<file path="src/rtl/lpc_pkg.sv">
// Shared definitions for the LPC analysis path: filter order, lag count,
// autocorrelation FSM states and the 32-bit saturating narrow.
package lpc_pkg;

  localparam int LPC_ORDER = 8;
  localparam int NUM_LAGS  = LPC_ORDER + 1;

  typedef enum logic [1:0] {
    IDLE  = 2'd0,
    MAC   = 2'd1,
    WRITE = 2'd2,
    DONE  = 2'd3
  } state_t;

  // Callers sign-extend their value to 64 bits before narrowing.
  function automatic logic signed [31:0] sat32(input logic signed [63:0] v);
    if (v > 64'sh0000_0000_7FFF_FFFF)
      return 32'sh7FFF_FFFF;
    else if (v < 64'shFFFF_FFFF_8000_0000)
      return 32'sh8000_0000;
    else
      return v[31:0];
  endfunction

endpackage

</file>
<file path="src/rtl/lpc_mac.sv">
// Combinational signed multiply-accumulate shared by all nine lags.
module lpc_mac #(
  parameter int SAMPLE_W = 16,
  parameter int ACC_W    = 36
) (
  input  logic signed [SAMPLE_W-1:0] i_a,
  input  logic signed [SAMPLE_W-1:0] i_b,
  input  logic signed [ACC_W-1:0]    i_acc,
  output logic signed [ACC_W-1:0]    o_acc
);

  logic signed [2*SAMPLE_W-1:0] w_prod;

  assign w_prod = i_a * i_b;
  assign o_acc  = i_acc + ACC_W'(w_prod);

endmodule

</file>
<file path="src/rtl/lpc_autocorr.sv">
// Frame autocorrelation engine: nine lag accumulators fed by one shared MAC,
// then a nine-cycle write-out into the coefficient register file.
module lpc_autocorr
  import lpc_pkg::*;
#(
  parameter int FRAME_LEN = 240,
  parameter int SAMPLE_W  = 16,
  parameter int SHIFT     = 8
) (
  input  logic                       clk,
  input  logic                       reset_n,
  input  logic                       s_valid,
  output logic                       s_ready,
  input  logic signed [SAMPLE_W-1:0] s_data,
  output logic [NUM_LAGS-1:0]        reg_wsel,
  output logic signed [31:0]         reg_din,
  output logic                       frame_done,
  output logic                       busy
);

  localparam int ACC_W = 2*SAMPLE_W + $clog2(FRAME_LEN);
  localparam int CNT_W = $clog2(FRAME_LEN + 1);
  localparam logic [3:0] LAST_K = 4'(LPC_ORDER);

  state_t                    r_state, w_next;
  logic [3:0]                r_k, w_k_next;
  logic [CNT_W-1:0]          r_cnt;
  logic signed [SAMPLE_W-1:0] r_d   [NUM_LAGS];
  logic signed [ACC_W-1:0]   r_acc [NUM_LAGS];
  logic                      r_ready, r_done;
  logic [NUM_LAGS-1:0]       r_wsel;
  logic signed [31:0]        r_din;

  logic                      w_accept, w_frame_full;
  logic signed [ACC_W-1:0]   w_mac;
  logic signed [31:0]        w_wr_val;

  assign w_accept     = s_valid && r_ready;
  assign w_frame_full = (r_cnt == CNT_W'(FRAME_LEN));

  lpc_mac #(.SAMPLE_W(SAMPLE_W), .ACC_W(ACC_W)) u_mac (
    .i_a   (r_d[0]),
    .i_b   (r_d[r_k]),
    .i_acc (r_acc[r_k]),
    .o_acc (w_mac)
  );

  always_comb begin
    w_next   = r_state;
    w_k_next = r_k;
    case (r_state)
      IDLE: begin
        if (w_accept) begin
          w_next   = MAC;
          w_k_next = 4'd0;
        end
      end
      MAC: begin
        if (r_k == LAST_K) begin
          w_k_next = 4'd0;
          w_next   = w_frame_full ? WRITE : IDLE;
        end else begin
          w_k_next = r_k + 4'd1;
        end
      end
      WRITE: begin
        if (r_k == LAST_K) begin
          w_k_next = 4'd0;
          w_next   = DONE;
        end else begin
          w_k_next = r_k + 4'd1;
        end
      end
      DONE:    w_next = IDLE;
      default: w_next = IDLE;
    endcase
  end

  // Outputs are registered from the next state, so the lag presented next
  // cycle is w_k_next; on entry to WRITE lag 0 is already final.
  assign w_wr_val = sat32(64'(r_acc[w_k_next] >>> SHIFT));

  always_ff @(posedge clk or negedge reset_n) begin
    if (!reset_n) begin
      r_state <= IDLE;
      r_k     <= 4'd0;
      r_ready <= 1'b0;
      r_done  <= 1'b0;
      r_wsel  <= '0;
      r_din   <= '0;
    end else begin
      r_state <= w_next;
      r_k     <= w_k_next;
      r_ready <= (w_next == IDLE);
      r_done  <= (w_next == DONE);
      if (w_next == WRITE) begin
        r_wsel <= NUM_LAGS'(1) << w_k_next;
        r_din  <= w_wr_val;
      end else begin
        r_wsel <= '0;
        r_din  <= '0;
      end
    end
  end

  always_ff @(posedge clk or negedge reset_n) begin
    if (!reset_n) begin
      r_cnt <= '0;
      for (int i = 0; i < NUM_LAGS; i++) begin
        r_d[i]   <= '0;
        r_acc[i] <= '0;
      end
    end else if (r_state == DONE) begin
      r_cnt <= '0;
      for (int i = 0; i < NUM_LAGS; i++) begin
        r_d[i]   <= '0;
        r_acc[i] <= '0;
      end
    end else begin
      if (w_accept) begin
        r_d[0] <= s_data;
        for (int i = 1; i < NUM_LAGS; i++) r_d[i] <= r_d[i-1];
        r_cnt <= r_cnt + CNT_W'(1);
      end
      if (r_state == MAC) r_acc[r_k] <= w_mac;
    end
  end

  assign s_ready    = r_ready;
  assign reg_wsel   = r_wsel;
  assign reg_din    = r_din;
  assign frame_done = r_done;
  assign busy       = (r_state != IDLE);

endmodule

</file>
<file path="config.mk">
export PLATFORM = asap7
export DESIGN_NAME = lpc_autocorr
export DESIGN_NICKNAME = d
export VERILOG_FILES = /design/src/rtl/lpc_pkg.sv /design/src/rtl/lpc_mac.sv /design/src/rtl/lpc_autocorr.sv
export SDC_FILE = /design/constraint.sdc
export NUM_CORES = 2
export LEC_CHECK = 0
export BUFFER_PORTS_ARGS = -buffer_cell BUFx2_ASAP7_75t_R
export CAP_MARGIN = 5
export CORE_UTILIZATION = 35
export CORNER = TC
export DETAILED_ROUTE_END_ITERATION = 16
export PLACE_DENSITY = 0.62
export SLEW_MARGIN = 5
export SYNTH_ARGS = -nofsm -noshare
export SYNTH_HDL_FRONTEND = slang
export SYNTH_SLANG_ARGS = --single-unit
</file>
<file path="constraint.sdc">
# times in ps, capacitances in fF
create_clock -name clk -period 1470 [get_ports clk]
set_input_delay 294 -clock clk [delete_from_list [all_inputs] [get_ports clk]]
set_output_delay 294 -clock clk [all_outputs]
set_load 1 [all_outputs]
</file>
[After elaboration in Yosys (flattened, before gate mapping)]
Index checks and enable logic that the tools add are counted.
Operators by class
  $mul: 1
  add/subtract/negate cells: 3
  equality and inequality tests: 7
  muxes and demuxes: 30
  shifts and indexed selects: 1
  $lt $le $gt $ge: 5
  reductions and logical operators: 8
  bitwise logic cells: 2
Operators with widths (count)
  $mux 360: 2
  $bwmux 360: 1
  $bmux 40 s4: 2
  $mux 144: 2
  $mux 40: 5
  $demux 40 s4: 1
  $mux 32: 3
  $bmux 16 s4: 1
  $add 40x32->40: 1
  $gt 32x32->1 const B: 1
  $lt 32x32->1 const B: 1
  $mul 16x16->32: 1
  $mux 16: 2
  $mux 8: 2
  $ge 5x5->1 const B: 2
  $not 4->5: 2
  $mux 9: 1
  $shl 1x4->9 const A: 1
  $add 8x1->8 const B: 1
  $eq 2x2->1 const B: 4
  $eq 8x8->1 const B: 1
  $mux 2: 4
  $mux 4: 2
  $pmux 2 s4: 1
  other kinds (9): 13
Storage, ports and cells
  input bits: 19
  word-level logic and storage cells: 82
  output and inout bits: 44
  register bits: 561

[Depth between registers and ports, before layout]
  word-level depth: 11
  depth in mapped cells: 39
  depth with buffers taken out: 30

[Cells and area by module]
Synthesis repeated with hierarchy kept, for this count alone.
Unflattened totals
  cell total of the unflattened synthesis: 5023
  area total of the unflattened synthesis: 649.656 µm²
By module, submodules not included
  lpc_autocorr: area each 469.141 µm², sequential area each 212.664 µm², cells an instance 3334, instances 1
  lpc_mac: area each 180.515 µm², sequential area each 0.000 µm², cells an instance 1689, instances 1

[Worst setup path after synthesis]
Ideal clock, no wire load.
  path kind: register to register
  start: reg r_k[1]
  end: reg r_acc[118] (netlist bit)
  cell stages (with the launch flop): 32
  setup time: 22.2 ps
  required time: 1447.8 ps
  setup slack: 120.2 ps
  period minus slack after synthesis: 1349.8 ps
  data arrival time: 1327.6 ps
  buffers on the path: 8
  cells stage by stage: DFFASRHQNx1 -> BUFx6f -> BUFx12f -> BUFx12f -> BUFx3 -> BUFx3 -> BUFx2 -> BUFx2 -> NAND2x1 -> OA211x2 -> OA21x2 -> AO21x1 -> AOI22x1 -> BUFx2 -> NOR2x1 -> AO221x1 -> XOR2x2 -> FAx1 -> FAx1 -> FAx1 -> INVx1 -> FAx1 -> XOR2x2 -> AND3x1 -> NAND2x1 -> OR4x1 -> OA211x2 -> MAJx2 -> OA21x2 -> AO221x1 -> NAND3x1 -> AO32x1
On the way
  longest elaborated chain between the ends: 9
  elaborated cells on any way between the ends: 17
  those cells by class: add/sub (1); mul (1); order compare (2); mux (11); bitwise (1); reduce/logical (1)
RTL lines
  from (decl): line lpc_autocorr.sv:26  | logic [3:0] r_k, w_k_next;
  from (signal assigned): line lpc_autocorr.sv:93  | r_k <= w_k_next;
  $not 4->5 (implied by the code) (*): line lpc_autocorr.sv:43, lpc_autocorr.sv:44, lpc_autocorr.sv:125
  $bmux 16 s4: line lpc_autocorr.sv:43  | .i_b (r_d[r_k]),
  $mux 16 (implied by the code) (2 in a row): line lpc_autocorr.sv:43
  $mul 16x16->32: line lpc_mac.sv:14  | assign w_prod = i_a * i_b;
  $add 40x32->40: line lpc_mac.sv:15  | assign o_acc = i_acc + ACC_W'(w_prod);
  $bwmux 360 (*): line lpc_autocorr.sv:125  | if (r_state == MAC) r_acc[r_k] <= w_mac;
  $mux 360 (*): line lpc_autocorr.sv:125
  $mux 360 (*): line lpc_autocorr.sv:113  | end else if (r_state == DONE) begin
  to (signal, indexed assignment): line lpc_autocorr.sv:125
  to (decl): line lpc_autocorr.sv:29  | logic signed [ACC_W-1:0] r_acc [NUM_LAGS];
Mark *: on every way between the ends. The rest lies on a longest branch, timed or not. The select of a mux whose other input is x is not followed.
A chain may end at the register's enable or synchronous reset.

[Worst setup path after layout]
  start: reg r_k[1]
  end: reg r_acc[278] (netlist bit)
The elaborated chain is that of the path after synthesis.

==> results.txt <==
- The worst setup path is of the register to register kind.
* Post-synth top area cell: DFFASRHQNx1
- Once placement completed, the tool counted placed cells totaling 5463.
- Counting flops with an async set or reset pin after synthesis yields a share of 1.00.
- FF+latch count, synth: approximately 560
* CP max-delay cell: DFFASRHQNx1
- Number of nets with antenna violations after routing: 0
- Total CTS buffers: 35
- Global routing finished with a remaining overflow of 0.
* Maximum achievable frequency: between 0.7 and 0.8 GHz
* CTS max path bufs: 3
- Area occupied by multi-input gates: 351 µm²
- The final layout contains routed wiring with a total length of roughly 17000 µm.
* Die Width: 44.5 µm
- The later pin in the worst-skew pair is clocked with a latency of 106 ps.
- Initial DRT Pass Iterations: 5
- For the worst setup path, the data required time is 1551 ps.
- In the global route stage, overall resource usage came out at 0.101.
- Max-cap violations in this run came to 0.
* Core Rows: 156
- Of the total synthesized cell area, the portion taken by full adders, half adders and majority gates is 0.105.
- In the post-synthesis netlist, the biggest area contributors are DFFASRHQNx1, FAx1, OA211x2.
- Layout net count: 5425
- Diodes inserted: 0
- Clock slew seen by the registers of the worst setup and hold paths: 17 ps
- The commonest cells after synthesis are INVx1, DFFASRHQNx1, OA211x2.
- After synthesis, the mean cell area works out to 0.133 µm².
- In this run, the number of DRC markers left after iteration 0 of detailed routing was roughly 1.5k.
- For this run, the number of Yosys warnings is 1.
- CTS built an H-tree with a depth of 2.
- By instance count, the leading cell after synthesis is INVx1.
* Via count of the first global-routing pass: 39.7k
* Violated checks: slew limit
* Num Clock Sinks: 561
- Worst max-slew margin expressed relative to the limit: -0.114
- Critical path endpoint category: register
- Hold Buf Count CTS: 0
- In the final layout, the share of cells above drive strength 1 is 0.246.
* Total standard cell area after synthesis: 631 µm²
- Once detailed placement completed, the half-perimeter wirelength came to 11100 µm.
* Post-detailed-route wirelength per cell: between 3 and 4 µm
- The initial utilization of the core area, before any placement, comes to 0.353.
- Top-area cell type share of the netlist area: 0.337
- # setup viols final: 0
- Drt drc: 0
* Final Instance Count excl. Fillers: between 5k and 6k
- Maximum number of pins on one net before global-route repair: 140
* Top FF cell, synth: DFFASRHQNx1
* Gp weighted congestion: 0.607
- The clock period could shrink to 1403 ps.
- Largest stage delay on the critical path: 145 ps
* Global-route wire length before repair: 24700 µm
- The flow ran to the end, but the final reports show violations.
* Post-synthesis cell type count: 48
- I/O pins: 63
* Unrepaired setup endpoints after global routing: no
- Core area: around 0.0018 mm²
- Filler instances: ~8.5k
* CP startpoint kind: register
* Via total after detailed routing: 46.1k
- Of the synthesized area, sequential elements account for 0.337.
- Max Clock Skew: 13.7 ps
* Sum of negative setup slack: 0 ps
* Count of pins over their slew limit: 72
* TritonCTS clock tree: done
* Cells after synthesis: about 4.7k
- The number of setup buffers added after CTS is 0.
- Finished layout cell area: 669 µm²
- Maximum fanout encountered on the critical timing path: 36
* Area of the die: 0.00198 mm²
- In the finished design, the share of the clock period the worst path needs comes to 0.954.
* Number of hold-slack violations in the final timing report: 0
- Measured slew at the worst slew-check pin: 356 ps
* Placed cell areas: 653 µm²
* # resized after CTS: 0
- Post-synthesis simple-gate area fraction: 0.137
* Y dimension of the die: 44.5 µm
* Count of input and output buffers: 62
* Xor and xnor area share after synthesis: 0.0478
- Area overhead of the layout relative to synthesis: 6.03%
- Class of the tightest hold or removal check: register to register
* Sequential cell area in the final layout: 213 µm²
* Average via count per standard cell: 8.34
- The share of the synthesized area in compound gates (AO/OA/AOI/OAI) is 0.267.
* Arr. time, crit path: 1484 ps
- Largest family of logic cells by synthesized area: compound AO/OA/AOI/OAI gates
- Most used cell along the critical path: FAx1
* Root buffer cell: BUFx8
-- critical path: cells and delay by family (launching register included) --
| family | cells | cell delay [ps] |
|---|---|---|
| fa+ha+maj | 7 | 400 |
| simple gates | 7 | 311 |
| compound gates | 8 | 276 |
| buf+inv | 5 | 159 |
| flops | 1 | 145 |
| xor+xnor | 1 | 52 |
-- per-layer routing --
layer  share of wire  track usage  routed length (µm)
M2              0.35        0.250                5960
M5             0.016       0.0124                 278
M6                 0            0                   0
M4              0.12       0.0188                2110
M7                 0            0                   0
M3              0.50        0.211                8510
-- cell usage in the layout (no fill, tap or decap), drive strengths merged, types with 21 or more instances in the layout --
| cell type | count |
|---|---|
| AND3 | 94 |
| OR3 | 31 |
| OAI22 | 356 |
| FA | 295 |
| TIEHI | 561 |
| OA21 | 129 |
| OA211 | 483 |
| INV | 920 |
| DFFASRHQN | 561 |
| NAND2 | 400 |
| XOR2 | 90 |
| NOR2 | 278 |
| OA222 | 32 |
| OAI21 | 22 |
| AND2 | 81 |
| XNOR2 | 98 |
| AOI21 | 21 |
| OR2 | 50 |
| AO21 | 272 |
| BUF | 194 |
| MAJ | 45 |
-- final cells by class --
type                    instances  share of cell area
multi-input cells            2894               0.525
clock inverters                10             0.00338
inverters                     914              0.0599
flip-flops and latches        561               0.318
repair buffers                144              0.0204
tie cells                     561              0.0367
well taps                     391              0.0170
clock buffers                  50              0.0193
-- registers in the layout, indices dropped and copies added, names as in the netlist --
signal / count
s_ready: 1
r_acc: 360
reg_din: 32
reg_wsel: 9
r_k: 4
frame_done: 1
r_cnt: 8
r_d: 144
r_state: 2
-- worst paths after layout --
kind | from | endpoint | slack (ps) | cells after the start
worst max-delay path | r_k[1] | r_acc[278] | 67 | 28
worst min-delay path | r_acc[249] | r_acc[249] | 57 | 1
worst max register to register | r_k[1] | r_acc[278] | 67 | 28
worst min register to register | r_acc[249] | r_acc[249] | 57 | 1
max in group asynchronous | reset_n | r_d[5] | 1013 | 3
min in group asynchronous | reset_n | r_acc[319] | 202 | 1
-- metrics by stage --
stage / hold WS, ps / worst slack [ps] / util
2_1_floorplan: 55.2 / 120 / -
3_3_place_gp: 56.7 / 111 / 0.366
3_5_place_dp: 57.1 / 103 / 0.366
4_1_cts: 57.0 / 88.7 / 0.374
5_1_grt: 57.9 / 25.6 / 0.375
6_report: 56.9 / 66.9 / 0.375
-- logic make-up (layout without fill, tap and decap cells) --
kind of cell	after synthesis	in the layout
compound gates	1393	1393
fa+ha+maj	340	340
other cells	1	561
buf+inv	1272	1118
simple gates	973	973
flops	561	561
xor+xnor	188	188
Power is not shown: default switching activity piles up to over one toggle a cycle in this logic, so the estimate is an artifact.
